## src/rtl/period_avg_if.sv

```systemverilog
// Bundle between the upstream ramp counter, period_avg and the readout logic.
// slave : the averaging block (consumes cnt/clr, produces the result stream)
// master: the environment (drives cnt/clr and ready, observes the result)
interface period_avg_if #(
  parameter int W = 5
);
  logic [W-1:0] cnt_i;
  logic         clr_n_i;
  logic [W-1:0] avg_o;
  logic         avg_valid_o;
  logic         avg_ready_i;
  logic         wrap_o;
  logic         ovr_o;
  logic [W-1:0] min_o;
  logic [W-1:0] max_o;

  modport slave (
    input  cnt_i, clr_n_i, avg_ready_i,
    output avg_o, avg_valid_o, wrap_o, ovr_o, min_o, max_o
  );

  modport master (
    output cnt_i, clr_n_i, avg_ready_i,
    input  avg_o, avg_valid_o, wrap_o, ovr_o, min_o, max_o
  );
endinterface

```

## src/rtl/period_avg.sv

```systemverilog
// period_avg: recovers the final count of each upstream ramp period, averages
// 2^LOG2_N periods and hands the result out on a valid/ready stream.
// Flags counter wrap within a window (wrap_o) and dropped results (ovr_o).
// Optional macro PERIOD_AVG_MINMAX_EN adds per-window min/max of the samples;
// without it min_o/max_o are tied to 0.
module period_avg #(
  parameter int W      = 5,
  parameter int LOG2_N = 2
) (
  input  logic        clk,
  input  logic        rst_n,
  input  logic        en,
  period_avg_if.slave bus
);

  typedef enum logic {SYNC, ACC} state_t;

  state_t              state_q;
  logic [W-1:0]        cnt_q;
  logic                clr_q;
  logic [W+LOG2_N-1:0] sum_q;
  logic [W+LOG2_N-1:0] sum_d;
  logic [LOG2_N-1:0]   idx_q;
  logic                pwrap_q;
  logic                wacc_q;
  logic [W-1:0]        avg_q;
  logic [W-1:0]        avg_d;
  logic                valid_q;
  logic                wrap_q;
  logic                ovr_q;

  logic                period_ev;
  logic                wrap_ev;
  logic                last;
  logic                acc_ev;
  logic                issue;
  logic                load;
  logic [W-1:0]        sample;

  // Event detection, sample selection and window arithmetic
  always_comb begin
    period_ev = clr_q & ~bus.clr_n_i;
    wrap_ev   = bus.clr_n_i & (cnt_q == '1) & (bus.cnt_i == '0);
    // A wrapped period saturates: its sample is the full-scale count.
    sample    = pwrap_q ? '1 : cnt_q;
    sum_d     = sum_q + {{LOG2_N{1'b0}}, sample};
    avg_d     = sum_d[W+LOG2_N-1:LOG2_N];
    last      = (idx_q == '1);
    acc_ev    = en & (state_q == ACC) & period_ev;
    issue     = acc_ev & last;
    load      = issue & (~valid_q | bus.avg_ready_i);
  end

  // FSM, accumulator and registered result/handshake state
  always_ff @(posedge clk) begin
    if (!rst_n) begin
      state_q <= SYNC;
      cnt_q   <= '0;
      clr_q   <= 1'b1;
      sum_q   <= '0;
      idx_q   <= '0;
      pwrap_q <= 1'b0;
      wacc_q  <= 1'b0;
      avg_q   <= '0;
      valid_q <= 1'b0;
      wrap_q  <= 1'b0;
      ovr_q   <= 1'b0;
    end else begin
      cnt_q <= bus.cnt_i;
      clr_q <= bus.clr_n_i;

      // Transfer retires the held result; a same-edge load below re-asserts.
      if (valid_q && bus.avg_ready_i) valid_q <= 1'b0;

      if (!en) begin
        state_q <= SYNC;
        sum_q   <= '0;
        idx_q   <= '0;
        pwrap_q <= 1'b0;
        wacc_q  <= 1'b0;
      end else begin
        if (wrap_ev) pwrap_q <= 1'b1;
        case (state_q)
          SYNC: begin
            if (period_ev) begin
              state_q <= ACC;
              sum_q   <= '0;
              idx_q   <= '0;
              pwrap_q <= 1'b0;
              wacc_q  <= 1'b0;
            end
          end
          ACC: begin
            if (period_ev) begin
              pwrap_q <= 1'b0;
              if (last) begin
                sum_q  <= '0;
                idx_q  <= '0;
                wacc_q <= 1'b0;
                if (load) begin
                  avg_q   <= avg_d;
                  wrap_q  <= wacc_q | pwrap_q;
                  valid_q <= 1'b1;
                end else begin
                  ovr_q <= 1'b1;
                end
              end else begin
                sum_q  <= sum_d;
                idx_q  <= idx_q + LOG2_N'(1);
                wacc_q <= wacc_q | pwrap_q;
              end
            end
          end
          default: state_q <= SYNC;
        endcase
      end
    end
  end

  assign bus.avg_o       = avg_q;
  assign bus.avg_valid_o = valid_q;
  assign bus.wrap_o      = wrap_q;
  assign bus.ovr_o       = ovr_q;

`ifdef PERIOD_AVG_MINMAX_EN
  logic [W-1:0] min_acc_q;
  logic [W-1:0] max_acc_q;
  logic [W-1:0] min_d;
  logic [W-1:0] max_d;
  logic [W-1:0] min_q;
  logic [W-1:0] max_q;

  // Running window extremes; the first sample of a window seeds both
  always_comb begin
    min_d = sample;
    max_d = sample;
    if (idx_q != '0) begin
      if (min_acc_q < sample) min_d = min_acc_q;
      if (max_acc_q > sample) max_d = max_acc_q;
    end
  end

  // Extremes follow the same load/hold rules as the average
  always_ff @(posedge clk) begin
    if (!rst_n) begin
      min_acc_q <= '0;
      max_acc_q <= '0;
      min_q     <= '0;
      max_q     <= '0;
    end else begin
      if (acc_ev) begin
        min_acc_q <= min_d;
        max_acc_q <= max_d;
      end
      if (load) begin
        min_q <= min_d;
        max_q <= max_d;
      end
    end
  end

  assign bus.min_o = min_q;
  assign bus.max_o = max_q;
`else
  assign bus.min_o = '0;
  assign bus.max_o = '0;
`endif

endmodule

```

## src/flat_wrapper.sv

```systemverilog
// flat-port wrapper written by rule: the top's interface ports become plain ports
module period_avg_flat 
#(
  parameter int W      = 5,
  parameter int LOG2_N = 2
)
  (clk, rst_n, en, bus_cnt_i, bus_clr_n_i, bus_avg_ready_i, bus_avg_o, bus_avg_valid_o, bus_wrap_o, bus_ovr_o, bus_min_o, bus_max_o);
  period_avg_if #(.W(W)) bus_i ();
  input  logic clk;
  input  logic rst_n;
  input  logic en;
  input wire logic [$bits(bus_i.cnt_i)-1:0] bus_cnt_i;
  input wire logic [$bits(bus_i.clr_n_i)-1:0] bus_clr_n_i;
  input wire logic [$bits(bus_i.avg_ready_i)-1:0] bus_avg_ready_i;
  output wire logic [$bits(bus_i.avg_o)-1:0] bus_avg_o;
  output wire logic [$bits(bus_i.avg_valid_o)-1:0] bus_avg_valid_o;
  output wire logic [$bits(bus_i.wrap_o)-1:0] bus_wrap_o;
  output wire logic [$bits(bus_i.ovr_o)-1:0] bus_ovr_o;
  output wire logic [$bits(bus_i.min_o)-1:0] bus_min_o;
  output wire logic [$bits(bus_i.max_o)-1:0] bus_max_o;
  assign bus_i.cnt_i = bus_cnt_i;
  assign bus_i.clr_n_i = bus_clr_n_i;
  assign bus_i.avg_ready_i = bus_avg_ready_i;
  assign bus_avg_o = bus_i.avg_o;
  assign bus_avg_valid_o = bus_i.avg_valid_o;
  assign bus_wrap_o = bus_i.wrap_o;
  assign bus_ovr_o = bus_i.ovr_o;
  assign bus_min_o = bus_i.min_o;
  assign bus_max_o = bus_i.max_o;
  period_avg #(.W(W), .LOG2_N(LOG2_N)) u_core (.clk(clk), .rst_n(rst_n), .en(en), .bus(bus_i));
endmodule
```

## config.mk

```make
export PLATFORM = asap7
export DESIGN_NAME = period_avg_flat
export DESIGN_NICKNAME = d
export VERILOG_FILES = /design/src/rtl/period_avg_if.sv /design/src/rtl/period_avg.sv /design/src/flat_wrapper.sv
export SDC_FILE = /design/constraint.sdc
export NUM_CORES = 1
export LEC_CHECK = 0
export BUFFER_PORTS_ARGS = -buffer_cell BUFx4_ASAP7_75t_R
export CAP_MARGIN = 30
export CORE_UTILIZATION = 60
export CORNER = BC
export DETAILED_ROUTE_END_ITERATION = 6
export PLACE_DENSITY = 0.88
export SETUP_SLACK_MARGIN = 15.0
export SLEW_MARGIN = 20
export SYNTH_ARGS = -nofsm -noshare
export SYNTH_HDL_FRONTEND = slang
export SYNTH_SLANG_ARGS = --single-unit
```

## constraint.sdc

```tcl
# times in ps, capacitances in fF
create_clock -name clk -period 600 [get_ports clk]
set_clock_uncertainty 10 [all_clocks]
set_input_delay 120 -clock clk [delete_from_list [all_inputs] [get_ports clk]]
set_output_delay 120 -clock clk [all_outputs]
set_load 1 [all_outputs]
```

# Word level (Yosys, flattened, before mapping)
# Index checks and enable logic that the tools add are counted.
# W data, S select, Z words.
[word_totals]
register_bits = 26
latchBits = 0
mem_bits_rw = 0
rom_bits = 0
in_bits = 10
out_inout_bits = 18
wordCells = 60
mem_count = 0
[op_classes]
addsub = 2
multipliers = 0
n_div = 0
magnitude_cmp = 0
n_eq_ne = 4
n_shift = 0
muxes = 23
bitwise = 13
n_reduce_logical = 7
[op_table]
columns = ["op", "count"]
rows = [
  ["$mux W7", 3],
  ["$pmux W7 S2", 1],
  ["$mux W1", 13],
  ["$reduce_and A5 Y1", 2],
  ["$add A7 B5 Y7", 1],
  ["$and A1 B1 Y1", 7],
  ["$mux W2", 3],
  ["$eq A5 B5 Y1 const B", 1],
  ["$logic_not A5 Y1", 1],
  ["$mux W5", 1],
  ["$not A1 Y1", 4],
  ["$pmux W2 S2", 1],
  ["$reduce_and A2 Y1", 2],
  ["$add A2 B1 Y2 const B", 1],
  ["$eq A2 B2 Y1 const B", 1],
  ["$ne A2 B1 Y1 const B", 1],
  ["$ne A2 B2 Y1 const B", 1],
  ["$or A1 B1 Y1", 2],
  ["$pmux W1 S2", 1],
  ["$reduce_bool A2 Y1", 1],
  ["$logic_and A1 B1 Y1", 1],
]

# Longest topological paths before layout
# Gate-level depths: netlist of run 1.
[logic_depth]
ltp_word = 10
ltp_mapped = 8
depth_no_buf = 7

# Worst setup path before layout of run 1
# OpenSTA, ideal clock, no wires.
[synth_path]
path_kind = "input port to flip-flop"
start = "in bus_clr_n_i"
end = "reg u_core.avg_q[4] (netlist: u_core.bus.avg_o[4])"
setup_ps = 14.9
arrival_time_ps = 254.2
required_ps = 575.1
slack_ps = 320.9
path_stages = 7
n_path_buf = 1
path_cell_list = "OR2x2 -> BUFx6f -> INVx4 -> AND4x2 -> OA21x2 -> AND5x1 -> OR3x2"
[synth_between]
elab_chain_len = 6
[synth_rtl]
columns = ["item", "line_no", "text"]
rows = [
  ["from (decl)", "flat_wrapper.sv:13", "input wire logic [$bits(bus_i.clr_n_i)-1:0] bus_clr_n_i;"],
  ["$not A1 Y1 (*)", "period_avg.sv:42", "period_ev = clr_q & ~bus.clr_n_i;"],
  ["$and A1 B1 Y1 (*)", "period_avg.sv:42", ""],
  ["$and A1 B1 Y1", "period_avg.sv:49", "acc_ev = en & (state_q == ACC) & period_ev;"],
  ["$and A1 B1 Y1", "period_avg.sv:50", "issue = acc_ev & last;"],
  ["$and A1 B1 Y1", "period_avg.sv:51", "load = issue & (~valid_q | bus.avg_ready_i);"],
  ["$reduce_and A5 Y1 (no source line) (*)", "n/a", ""],
  ["to (signal assigned)", "period_avg.sv:101", "avg_q <= avg_d;"],
  ["to (decl)", "period_avg.sv:26", "logic [W-1:0] avg_q;"],
]
# Every way passes the cells marked *; elsewhere a longest branch is shown, timed or not.
# A chain may end at the register's enable or synchronous reset.

# Worst setup path after layout of run 1
# Same ends and word-level chain as after synthesis.

==> impl.org, run 1 <==
** Clocking
- Clock buffer count from CTS :: 3
- Clock Path Buffers :: 2
- CTS built an H-tree with a depth of 1.
- TritonCTS clock tree :: built
- Gates resized during post-CTS repair numbered 0.
- After clock tree synthesis, the setup repair step added 0 buffers.
- Total number of clock tree sinks :: 26
- Clk slew on worst S/H paths :: 32 ps
- # hold bufs at CTS :: 0
- Skew-Pair Late Insertion Delay :: 37 ps
- Clock tree synthesis selected as its root buffer the cell BUFx2_ASAP7_75t_R.

** Critical path
- The critical path is of the input pin to flop type.
- The slowest stage of the critical path belongs to the cell AND4x2_ASAP7_75t_R.
- Ordered cell list for the critical path :: BUFx4 > OR2x2 > INVx4 > AND4x2 > OA21x2 > AND5x1 > OR3x2
- Nature of the critical path endpoint :: flop
- STA puts the critical path data arrival time at between 200 and 300 ps.
- At the worst endpoint, the required time is slightly above 600 ps.
- The worst setup path is launched from an input pin.
- Delay contributed by the slowest stage of the critical path :: 32 ps
- CP Max Fanout :: 9

** Global route
- Via count of the first global-routing pass :: about 1300
- In the global route stage, overall resource usage came out at 6.67%.
- The total overflow left after global routing is 0.
- Entering global routing, the biggest net connects 19 pins.
- Global-route wire length before repair :: 534 um

** Pwr
- For this design the ratio of total power to cell area is around 4900 nW/um^2.
- For this design the static power due to leakage is between 10 and 15 nW.
- Across the VDD grid, the largest voltage drop is between 2000 and 2500 uV.

** STA
- Post-route minimum period :: roughly 260 ps
- Headroom to the max-slew limit came out at 71.5%.
- Setup repair after global routing left no endpoint under its margin.
- Summed over all failing endpoints, the final setup total negative slack is 0 ps.
- Final critical-path share of the clock period :: ~43%
- At the pin with the least slew margin, the transition time is 91.3 ps.
- Setup violations remaining at the end of the flow were counted as 0.
- Based on the critical path, the design can be clocked at up to roughly 4000 MHz.
- The final number of hold-violating endpoints was 0.
- Count of pins over their slew limit :: 0
- After layout, the worst setup slack is about 340 ps.

** Cells and area
- Share of cells above drive strength 1 :: around 37%
- Final design utilization :: a little under 70%
- Number of antenna cells inserted :: 0
- Fill cells in the final layout number between 150 and 200.
- Final non-filler cell area :: 22.6 um^2
- Compared with the post-synthesis result, the final layout area differs by 11.0%.
- Final net count :: 184

** Detailed routing
- The detailed router put a total of 120 um of wire on M2.
- DR vias/cell :: roughly 6
- Overall via count from detail_route :: ~1300
- The detailed router finished its first iteration with 21 violations.
- Antenna-violating nets left :: 0
- M3 Wirelength :: approximately 150 um
- Wires add up to 312 um.
- Number of detailed-route iterations in the first pass :: 3
- After detailed routing, the number of remaining DRC violations is 0.
- Dividing the detail-routed wire length by the instance count gives between 1 and 1.5 um.
- After detailed routing, the M4 layer carries between 20 and 25 um of wire.

** Synth
- The cell count after synthesis came out at roughly 160.
- For this run, the number of Yosys warnings is 1.
- Counting distinct cell types in the post-synthesis netlist gives 35.
- Sorting the synthesized cells by area gives the leading types as DFFHQNx1_ASAP7_75t_R, AND2x2_ASAP7_75t_R, BUFx2_ASAP7_75t_R.
- Async SR Flop Fraction :: 0%
- Number of register bits inferred by synthesis :: 26
- Sequential element share of the synthesized area :: 37.3%
- Area share of the largest cell type after synthesis :: a little under two fifths
- Ranked by instance count, the synthesized netlist is headed by DFFHQNx1_ASAP7_75t_R, INVx1_ASAP7_75t_R, AND2x2_ASAP7_75t_R, BUFx2_ASAP7_75t_R, OA21x2_ASAP7_75t_R.
- Library cell with the highest instance count after synthesis :: DFFHQNx1_ASAP7_75t_R
- Synthesized area divided by synthesized cell count :: around 0.13 um^2
- Top cell type by total area after synthesis :: DFFHQNx1_ASAP7_75t_R
- In the synthesized netlist the dominant register cell turns out to be DFFHQNx1_ASAP7_75t_R.
- Post-synthesis cell area :: 20.3 um^2

** Job
- The tool flagged a number of max-cap violations equal to 0.

** Placement
- Pre-CTS worst setup slack :: roughly 300 ps
- Routability-driven placement finished with a final weighted congestion of between 0.4 and 0.5.
- Post-detailed-placement cell area :: 22.2 um^2
- Port Buf Inserts :: 17
- Placed wire-length estimate after detailed placement :: roughly 260 um

** Run status
- Status :: finished, final reports clean

** Die
- The floorplan step defined a die boundary enclosing 61.2 um^2.
- Vert. Die Dim :: 7.82 um
- From left edge to right edge, the die measures 7.82 um.
- In this run the core area contains 21 standard-cell rows.
- Pin placement for this block handled 28 I/O pins.
- Area of the core region :: about 33 um^2
- Effective utilization at floorplan :: between 60% and 70%

** Min path
- In this run the worst hold path is classified as flop to flop.
[per-layer routing]
layer / GRT usage [%] / up-vias / part of all wire, %
M1: - / 537 / -
M7: 0 / - / 0
M2: 14.3 / 684 / 38
M3: 13.1 / 47 / 48
M4: 2.22 / 21 / 6.7
M6: 0 / 0 / 0
M5: 3.24 / 0 / 6.4
[report_power, final]
group          internal [mW]  switching [mW]  leakage [nW]
Combinational        0.00570         0.00590          10.0
Sequential            0.0662         0.00183          4.23
Clock                 0.0109          0.0195         0.217
[worst max-delay path, delay by kind of cell]
family                 cells  cell delay (ps)
AO/OA/AOI/OAI              1               26
buffers and inverters      2               25
AND/OR/NAND/NOR            4              103
[cells by family after synthesis]
logic type / Yosys count / share of synthesized area [%]
AOI/OAI and AO/OA: 35 / 19.6
xor gates and xnor gates: 7 / 5.67
adders and majority gates: 2 / 1.65
buffers and inverters: 35 / 11.5
DFF: 26 / 37.3
other: 1 / 0.215
and+or+nand+nor: 52 / 24.1
[layout make-up]
class	count	area (um^2)	area share, %
multi-input combinational	96	10.4	46.0
inverter	19	0.875	3.88
timing repair buffer	17	1.74	7.69
clock buffer	4	0.335	1.49
sequential	26	7.58	33.6
tap	42	1.22	5.43
tie	10	0.437	1.94
[registers in the layout (all words and copies together) (netlist names)]
name / flops
u_core.pwrap_q: 1
u_core.bus.avg_valid_o: 1
u_core.bus.ovr_o: 1
u_core.sum_q: 7
u_core.cnt_q: 5
u_core.clr_q: 1
u_core.bus.wrap_o: 1
u_core.state_q: 1
u_core.wacc_q: 1
u_core.bus.avg_o: 5
u_core.idx_q: 2
[metrics by stage]
step           cells  hold slack, ps  total power [mW]
2_1_floorplan    167            27.7            0.0811
3_3_place_gp     210            29.0            0.0818
3_5_place_dp     210            29.3            0.0821
4_1_cts          214            30.7             0.110
5_1_grt          214            32.5             0.113
6_report         214            31.1             0.110
[cell usage in the layout, fill, tap and decap left out, types with 4 or more instances in the layout]
cell / instances
BUFx4_ASAP7_75t_R: 17
INVx1_ASAP7_75t_R: 18
AOI21x1_ASAP7_75t_R: 5
OR2x2_ASAP7_75t_R: 5
XNOR2x2_ASAP7_75t_R: 5
DFFHQNx1_ASAP7_75t_R: 26
NAND2x1_ASAP7_75t_R: 5
OA21x2_ASAP7_75t_R: 8
OAI21x1_ASAP7_75t_R: 4
AND3x1_ASAP7_75t_R: 6
AO21x1_ASAP7_75t_R: 5
OA211x2_ASAP7_75t_R: 5
TIELOx1_ASAP7_75t_R: 10
NOR2x1_ASAP7_75t_R: 7
OR3x1_ASAP7_75t_R: 5
AND2x2_ASAP7_75t_R: 12
[worst paths after layout]
kind / start / cells after the start / end / slack, ps
setup / recovery: bus_clr_n_i / 7 / u_core.bus.avg_o[4]$_SDFFE_PN0P_ / 343
hold / removal: u_core.sum_q[6]$_SDFFE_PN0P_ / 1 / u_core.sum_q[6]$_SDFFE_PN0P_ / 31
setup reg to reg: u_core.pwrap_q$_SDFFE_PP0P_ / 7 / u_core.bus.avg_o[1]$_SDFFE_PN0P_ / 354
hold reg to reg: u_core.sum_q[6]$_SDFFE_PN0P_ / 1 / u_core.sum_q[6]$_SDFFE_PN0P_ / 31
Note: power is estimated with default switching activity, not from simulation.
==> run 2: changes to the inputs <==
--- a/config.mk
+++ b/config.mk
@@ -7,10 +7,10 @@
 export LEC_CHECK = 0
 export BUFFER_PORTS_ARGS = -buffer_cell BUFx4_ASAP7_75t_R
 export CAP_MARGIN = 30
-export CORE_UTILIZATION = 60
+export CORE_UTILIZATION = 56
 export CORNER = BC
 export DETAILED_ROUTE_END_ITERATION = 6
-export PLACE_DENSITY = 0.88
+export PLACE_DENSITY = 0.83
 export SETUP_SLACK_MARGIN = 15.0
 export SLEW_MARGIN = 20
 export SYNTH_ARGS = -nofsm -noshare
==> constraint.sdc (replaced) <==
# times in ps, capacitances in fF
create_clock -name clk -period 255 [get_ports clk]
set_clock_uncertainty 10 [all_clocks]
set_input_delay 51 -clock clk [delete_from_list [all_inputs] [get_ports clk]]
set_output_delay 51 -clock clk [all_outputs]
set_load 1 [all_outputs]
==> run 2 against run 1 <==
Net effect: cell area rose by 0.45%; global-route usage fell by 0.46 points; final cell count rose by 1.4%; highest routed layer unchanged; non-clock buffer count rose by 1; register-to-register slack got worse by 320 ps; largest cell class unchanged; clock power rose by 120%; hold slack got worse by 14 ps; critical endpoint is now u_core.bus.avg_o[1]$_SDFFE_PN0P_; core utilization fell by 5.2 points; combinational power rose by 140%.
==> impl.org, run 2 (same netlist as run 1, synthesis figures left out) <==
** Run status
- Status :: finished, final reports clean

** Global route
- Pin count of the biggest net entering global routing :: 19
- Gr ovfl total :: 0
- In the global route stage, overall resource usage came out at just over 6%.
- Global-route wire length before repair :: ~530 um
- The number of global-route vias before repair is 1254.

** Die
- Effective utilization at floorplan :: between 50% and 60%
- Total die area :: around 64 um^2
- The core region is about 36 um^2.
- Vert. Die Dim :: 8.02 um
- Width of the die :: approximately 8 um
- # rows :: 22
- Number of top-level pins :: 28

** Clocking
- # hold bufs at CTS :: 0
- Clk slew on worst S/H paths :: roughly 33 ps
- PostCTS Resize Cnt :: 0
- Clock Root Buffer :: BUFx2_ASAP7_75t_R
- Total number of clock tree sinks :: 26
- Clock Path Buffers :: 2
- Skew-Pair Late Insertion Delay :: ~38 ps
- Setup Buffers After CTS :: 0
- H-tree lvl count :: 1
- TritonCTS clock tree :: built
- Clock buffer count from CTS :: 3

** Critical path
- Ordered cell list for the critical path :: AOI211x1 > NOR3x1 > FAx1 > XNOR2x2 > XNOR2x2 > OR2x2 > OA211x2
- Data arrives at the worst endpoint at around 250 ps.
- The startpoint identified for the worst register-to-register timing path is u_core.sum_q[0]$_SDFFE_PN0P_.
- Along the worst path, the maximum fanout reaches 4.
- On the worst path, the slowest cell contributes a delay of 53 ps.
- Startpoint type of the worst setup path :: flop
- STA classifies the critical path endpoint as a flop.
- Crit-path most repeated cell :: XNOR2x2_ASAP7_75t_R
- Worst Path Class, Setup :: flop to flop
- Tracing the worst setup path back leads to its startpoint at u_core.sum_q[0]$_SDFFE_PN0P_.
- Slowest library cell on the worst path :: DFFHQNx1_ASAP7_75t_R
- WP data required :: 283 ps

** STA
- The final number of hold-violating endpoints is 0.
- Setup-failing EPs final :: 0
- The number of slew-limit violations in the final report came to 0.
- Setup TNS :: 0 ps
- Worst slew pin tran :: roughly 56 ps
- Setup slack closes at between 30 and 40 ps.
- RSZ-0062 raised after global routing :: no
- In the finished design, the share of the clock period the worst path needs comes to about 90%.
- Max transition margin :: 82.5%
- The routed design could run at a clock period as short as approximately 220 ps.
- Across all hold checks on the routed design, the worst slack comes to 17.6 ps.
- Max Clock Freq :: between 4000 and 5000 MHz

** Cells and area
- Relative area change from synthesis to final layout :: 11.5%
- After routing the design area is around 23 um^2.
- The register with the most flip-flops in the final layout is u_core.sum_q.
- Number of inserted filler cells in the final layout :: roughly 190
- For this run, the number of standard cells in the final layout without fillers is about 220.
- 0 antenna diodes ended up in the layout.
- Largest register FFs :: 7
- Most frequent cells in the layout :: DFFHQNx1_ASAP7_75t_R, INVx1_ASAP7_75t_R, BUFx4_ASAP7_75t_R, AND2x2_ASAP7_75t_R, TIELOx1_ASAP7_75t_R
- The final layout contains 185 nets.
- Most common cell after layout, fill and taps aside :: DFFHQNx1_ASAP7_75t_R
- The post-route netlist has between 30% and 40% of its cells at a drive strength greater than 1.

** Placement
- Port Buf Inserts :: 17
- Placed wire-length estimate after detailed placement :: between 200 and 300 um
- After detailed placement, the design holds a cell count of between 200 and 250.
- OpenSTA, run right after detailed placement, puts the worst setup slack at 22.9 ps.
- At the end of routability-driven placement, the weighted congestion stood at approximately 0.48.
- After detailed placement, the total cell area comes to between 20 and 25 um^2.

** Pwr
- Power spread over the standard cell area amounts to 11200 nW/um^2.
- The worst-case IR drop observed on VDD is 3220 uV.
- For this design the static power due to leakage is roughly 15 nW.

** Min path
- The startpoint identified for the worst hold timing path is bus_cnt_i[3].
- Worst Hold Class :: input pin to flop

** Detailed routing
- DR WL/cell :: between 1 and 1.5 um
- For this block, the initial DRC count from the detailed router was 15.
- In the routed layout, each cell is associated on average with a via count of around 6.
- For this run, the detailed router's first-pass iteration total came to 3.
- Antenna-violating nets left :: 0
- Residual DRC :: 0
- The routed layout has about 1300 vias.
- Detailed-route wire length :: 312 um

** Job
- Max-cap violations in this run came to 0.
run 2: cell types whose count changed in the layout (fill, tap and decap cells not counted):
cell                change
INVx3_ASAP7_75t_R       +1
BUFx3_ASAP7_75t_R       +1
BUFx4f_ASAP7_75t_R      -1
run 2: layer usage:
layer	vias up	GRT usage (%)	share of wire [%]	wire length (um)
M1	539	-	-	-
M2	693	13.1	38	118
M3	49	13.0	52	163
M4	23	1.89	5.8	18
M5	0	2.18	3.8	12
M6	0	0	0	0
M7	-	0	0	0
run 2: layout make-up:
class / count / area (um^2) / area share (%)
repair buffers: 18 / 1.82 / 8.04
inverters: 19 / 0.875 / 3.86
well taps: 44 / 1.28 / 5.66
flip-flops and latches: 26 / 7.58 / 33.5
clock buffers: 3 / 0.219 / 0.965
multi-input cells: 96 / 10.4 / 45.8
tie cells: 10 / 0.437 / 1.93
clock inverters: 1 / 0.0729 / 0.322
run 2: worst max-delay path, delay by kind of cell (launching register included):
kind | cells | cell delay (ps)
adder cells (fa/ha/maj) | 1 | 24
XOR/XNOR | 2 | 53
flip-flops | 1 | 53
AND/OR/NAND/NOR | 2 | 36
AO/OA/AOI/OAI | 2 | 45
run 2: final timing paths:
check                                                        end  slack [ps]  depth (start not counted)
worst min-delay path                  u_core.cnt_q[3]$_SDFF_PN0_          18                          2
worst max register to register  u_core.bus.avg_o[1]$_SDFFE_PN0P_          32                          7
worst min register to register      u_core.idx_q[1]$_SDFFE_PN0P_          32                          1
worst max-delay path            u_core.bus.avg_o[1]$_SDFFE_PN0P_          32                          7
run 2: stage by stage:
stage | util, % | total power [mW]
3_5_place_dp | 62.8 | 0.193
5_1_grt | 63.6 | 0.261
4_1_cts | 63.6 | 0.255
2_1_floorplan | - | 0.191
3_3_place_gp | 62.8 | 0.193
6_report | 63.6 | 0.255
run 2: report_power, final:
part | internal, mW | leakage, nW | switching, mW
Clock | 0.0186 | 0.179 | 0.0487
Sequential | 0.156 | 4.23 | 0.00443
Combinational | 0.0134 | 10.2 | 0.0138
Total | 0.188 | 14.6 | 0.0670
==> run 3: changes to the inputs <==
--- a/config.mk
+++ b/config.mk
@@ -9,10 +9,10 @@
 export CAP_MARGIN = 30
 export CORE_UTILIZATION = 56
 export CORNER = BC
+export CTS_BUF_LIST = BUFx4_ASAP7_75t_R BUFx8_ASAP7_75t_R BUFx16f_ASAP7_75t_R
 export DETAILED_ROUTE_END_ITERATION = 6
 export PLACE_DENSITY = 0.83
 export SETUP_SLACK_MARGIN = 15.0
-export SLEW_MARGIN = 20
 export SYNTH_ARGS = -nofsm -noshare
 export SYNTH_HDL_FRONTEND = slang
 export SYNTH_SLANG_ARGS = --single-unit
==> constraint.sdc (replaced) <==
# times in ps, capacitances in fF
create_clock -name clk -period 255 [get_ports clk]
set_clock_uncertainty 10 [all_clocks]
set_input_delay 25.5 -clock clk [delete_from_list [all_inputs] [get_ports clk]]
set_output_delay 25.5 -clock clk [all_outputs]
set_load 1 [all_outputs]
==> run 3 against run 2 <==
Net effect: cell area up 3.0%; die area is the same; largest power group unchanged; routed wire length is 2.9% higher; clock power up 19%; final cell count is 3.7% higher; clock-buffer cell count unchanged; sequential share of layout area fell by 0.96 points; combinational power is 9.5% higher; critical endpoint unchanged; core utilization rose by 1.9 points; critical path depth did not move; hold slack got worse by 16 ps.
==> impl.org, run 3 (same netlist as run 1, synthesis figures left out) <==
** Placement
- The HPWL after detailed placement is approximately 250 um.
- Final Wtd Congestion :: between 0.4 and 0.5
- Port Buf Inserts :: 17

** Detailed routing
- The routed design has between 300 and 400 um of wire.
- Detailed routing placed a total of ~25 um of wire on M4.
- Residual DRC :: 0
- DR WL/cell :: around 1.4 um
- In the final routing, the length of wire on M2 measures 115 um.
- The first detailed-routing pass ran for 2 iterations.
- DR vias/cell :: ~6.0
- Top routing layer in use :: M5
- M3 Wirelength :: approximately 160 um
- Once detail routing completed, the nets flagged for antenna violations numbered 0.
- 1st-iter DRT viols :: 17
- Overall via count from detail_route :: between 1000 and 1500

** Critical path
- STA classifies the critical path endpoint as a flop.
- The number of cells on the worst reg-to-reg path is 7.
- WP data required :: 287 ps
- Launching point of the worst reg2reg path :: u_core.sum_q[1]$_SDFFE_PN0P_
- CP Max Fanout :: 5
- End point of the critical path :: u_core.bus.avg_o[1]$_SDFFE_PN0P_
- Worst Path Class, Setup :: flop to flop
- Endpoint of the lowest-slack register-to-register path :: u_core.bus.avg_o[1]$_SDFFE_PN0P_
- Arrival time reported for the critical path endpoint :: 248 ps
- The worst setup path is launched from a flop.
- R2R setup slack :: 39 ps
- Tracing the worst setup path back leads to its startpoint at u_core.sum_q[1]$_SDFFE_PN0P_.

** Die
- Width of the die :: ~8 um
- Number of top-level pins :: 28
- After floorplanning, the core was divided into 22 placement rows.
- Total die area :: 64.4 um^2
- The initial utilization of the core area, before any placement, comes to around 57%.
- In this run the standard cell core region covers about 36 um^2.
- Vert. Die Dim :: around 8.0 um

** Cells and area
- 0 antenna diodes ended up in the layout.
- Relative area change from synthesis to final layout :: 14.8%
- Counting flops per register, the top entry is u_core.sum_q.
- The register with the most flip-flops in the layout has 7 of them.
- Leaving out fill and tap cells, the most frequent cell in the layout is DFFHQNx1_ASAP7_75t_R.
- Share of cells above drive strength 1 :: 39.8%
- The layout has between 150 and 200 filler cells.
- The final layout contains between 150 and 200 nets.
- Most frequent cells in the layout :: DFFHQNx1_ASAP7_75t_R, BUFx4_ASAP7_75t_R, INVx1_ASAP7_75t_R, AND2x2_ASAP7_75t_R, TIELOx1_ASAP7_75t_R

** STA
- Measured against its own limit, the worst slew margin works out to 82.2%.
- Setup violations remaining at the end of the flow were counted as 0.
- Post-route minimum period :: about 220 ps
- Final critical-path share of the clock period :: 84.8%
- Max Clock Freq :: 4620 MHz
- Count of pins over their slew limit :: 0
- Final hold violation count :: 0
- Across all hold checks on the routed design, the worst slack comes to around 1.2 ps.
- RSZ-0062 raised after global routing :: no
- At the pin with the least slew margin, the transition time is around 57 ps.
- Summed over all failing endpoints, the final setup total negative slack is 0 ps.

** Pwr
- For this design the static power due to leakage is approximately 15 nW.
- IR analysis of the VDD net gives a maximum drop of 3440 uV.
- Dividing total power by cell area gives a power density of about 12000 nW/um^2.

** Clocking
- PostCTS Resize Cnt :: 0
- In this run the post-CTS setup repair buffer count came out at 0.
- In this run, CTS created clock tree buffers numbering 3.
- TritonCTS clock tree :: built
- Clock Root Buffer :: BUFx4_ASAP7_75t_R
- Counting every sink on the clock net gives 26.
- Clk slew on worst S/H paths :: 21 ps
- H-tree lvl count :: 1
- The later pin in the worst-skew pair is clocked with a latency of 41 ps.
- Buffers inserted to repair hold after CTS numbered 8.
- Clock Path Buffers :: 2

** Global route
- Global routing finished with a remaining overflow of 0.
- GRT Overall Usage :: around 6.5%
- The first global-routing pass estimated 551 um of wire.
- Via count of the first global-routing pass :: around 1300
- Entering global routing, the biggest net connects 19 pins.

** Job
- Max-cap viol count :: 0

** Run status
- Status :: finished, final reports clean

** Min path
- The min-delay analysis places its worst path in the category input pin to flop.
[run 3: changes by cell type in the layout (fill, tap and decap cells not counted)]
cell | previous run | this run
BUFx2_ASAP7_75t_R | 3 | 8
BUFx4_ASAP7_75t_R | 17 | 20
[run 3: metrics by stage]
step                cell area [um^2]  std cells  worst slack (ps)  power (mW)  utilization [%]
finish                          23.3        225              38.7       0.270             65.5
global route                    23.3        225              33.7       0.276             65.5
CTS                             23.3        225              38.8       0.270             65.5
detailed placement              22.4        213              31.6       0.193             62.8
global placement                22.4        213              37.8       0.192             62.8
floorplan                       20.7        167              27.8       0.191                -
[run 3: final cells by class]
type                            instances  area, um^2  area share, %
Inverter                               19       0.875           3.75
Tie cell                               10       0.437           1.88
Clock buffer                            3       0.306           1.31
Sequential cell                        26        7.58           32.5
Tap cell                               44        1.28           5.50
Multi-Input combinational cell         96        10.4           44.4
Timing Repair Buffer                   26        2.41           10.3
Clock inverter                          1      0.0729          0.313
[run 3: per-layer routing]
layer  track usage [%]  vias to the layer above
M1                   -                      556
M2                13.1                      699
M3                13.4                       75
M4                2.14                       23
M5                2.84                        0
M6                   0                        0
M7                   0                        -
[run 3: how the worst min path moves through the flow]
stage,from,endpoint,slack [ps],depth (start not counted)
after floorplan,bus_clr_n_i,u_core.clr_q$_SDFF_PN1_,17,2
after global placement,u_core.sum_q[6]$_SDFFE_PN0P_,u_core.sum_q[6]$_SDFFE_PN0P_,29,1
after detailed placement,u_core.idx_q[1]$_SDFFE_PN0P_,u_core.idx_q[1]$_SDFFE_PN0P_,31,1
after CTS,bus_avg_ready_i,u_core.bus.avg_valid_o$_SDFF_PN0_,0.9,3
after global routing,bus_cnt_i[2],u_core.cnt_q[2]$_SDFF_PN0_,0.7,3
final,bus_cnt_i[2],u_core.cnt_q[2]$_SDFF_PN0_,1,3
[run 3: critical path, cell delays in order (launching register included)]
cell	delay, ps
DFFHQNx1_ASAP7_75t_R	54
AOI211x1_ASAP7_75t_R	27
NOR3x1_ASAP7_75t_R	18
FAx1_ASAP7_75t_R	18
XNOR2x2_ASAP7_75t_R	25
XNOR2x2_ASAP7_75t_R	25
OR2x2_ASAP7_75t_R	15
OA211x2_ASAP7_75t_R	24
[run 3: report_power, final]
group / leakage, nW / switching [mW] / internal [mW]
Sequential: 4.23 / 0.00439 / 0.155
Clock: 0.277 / 0.0492 / 0.0307
Combinational: 10.5 / 0.0144 / 0.0154
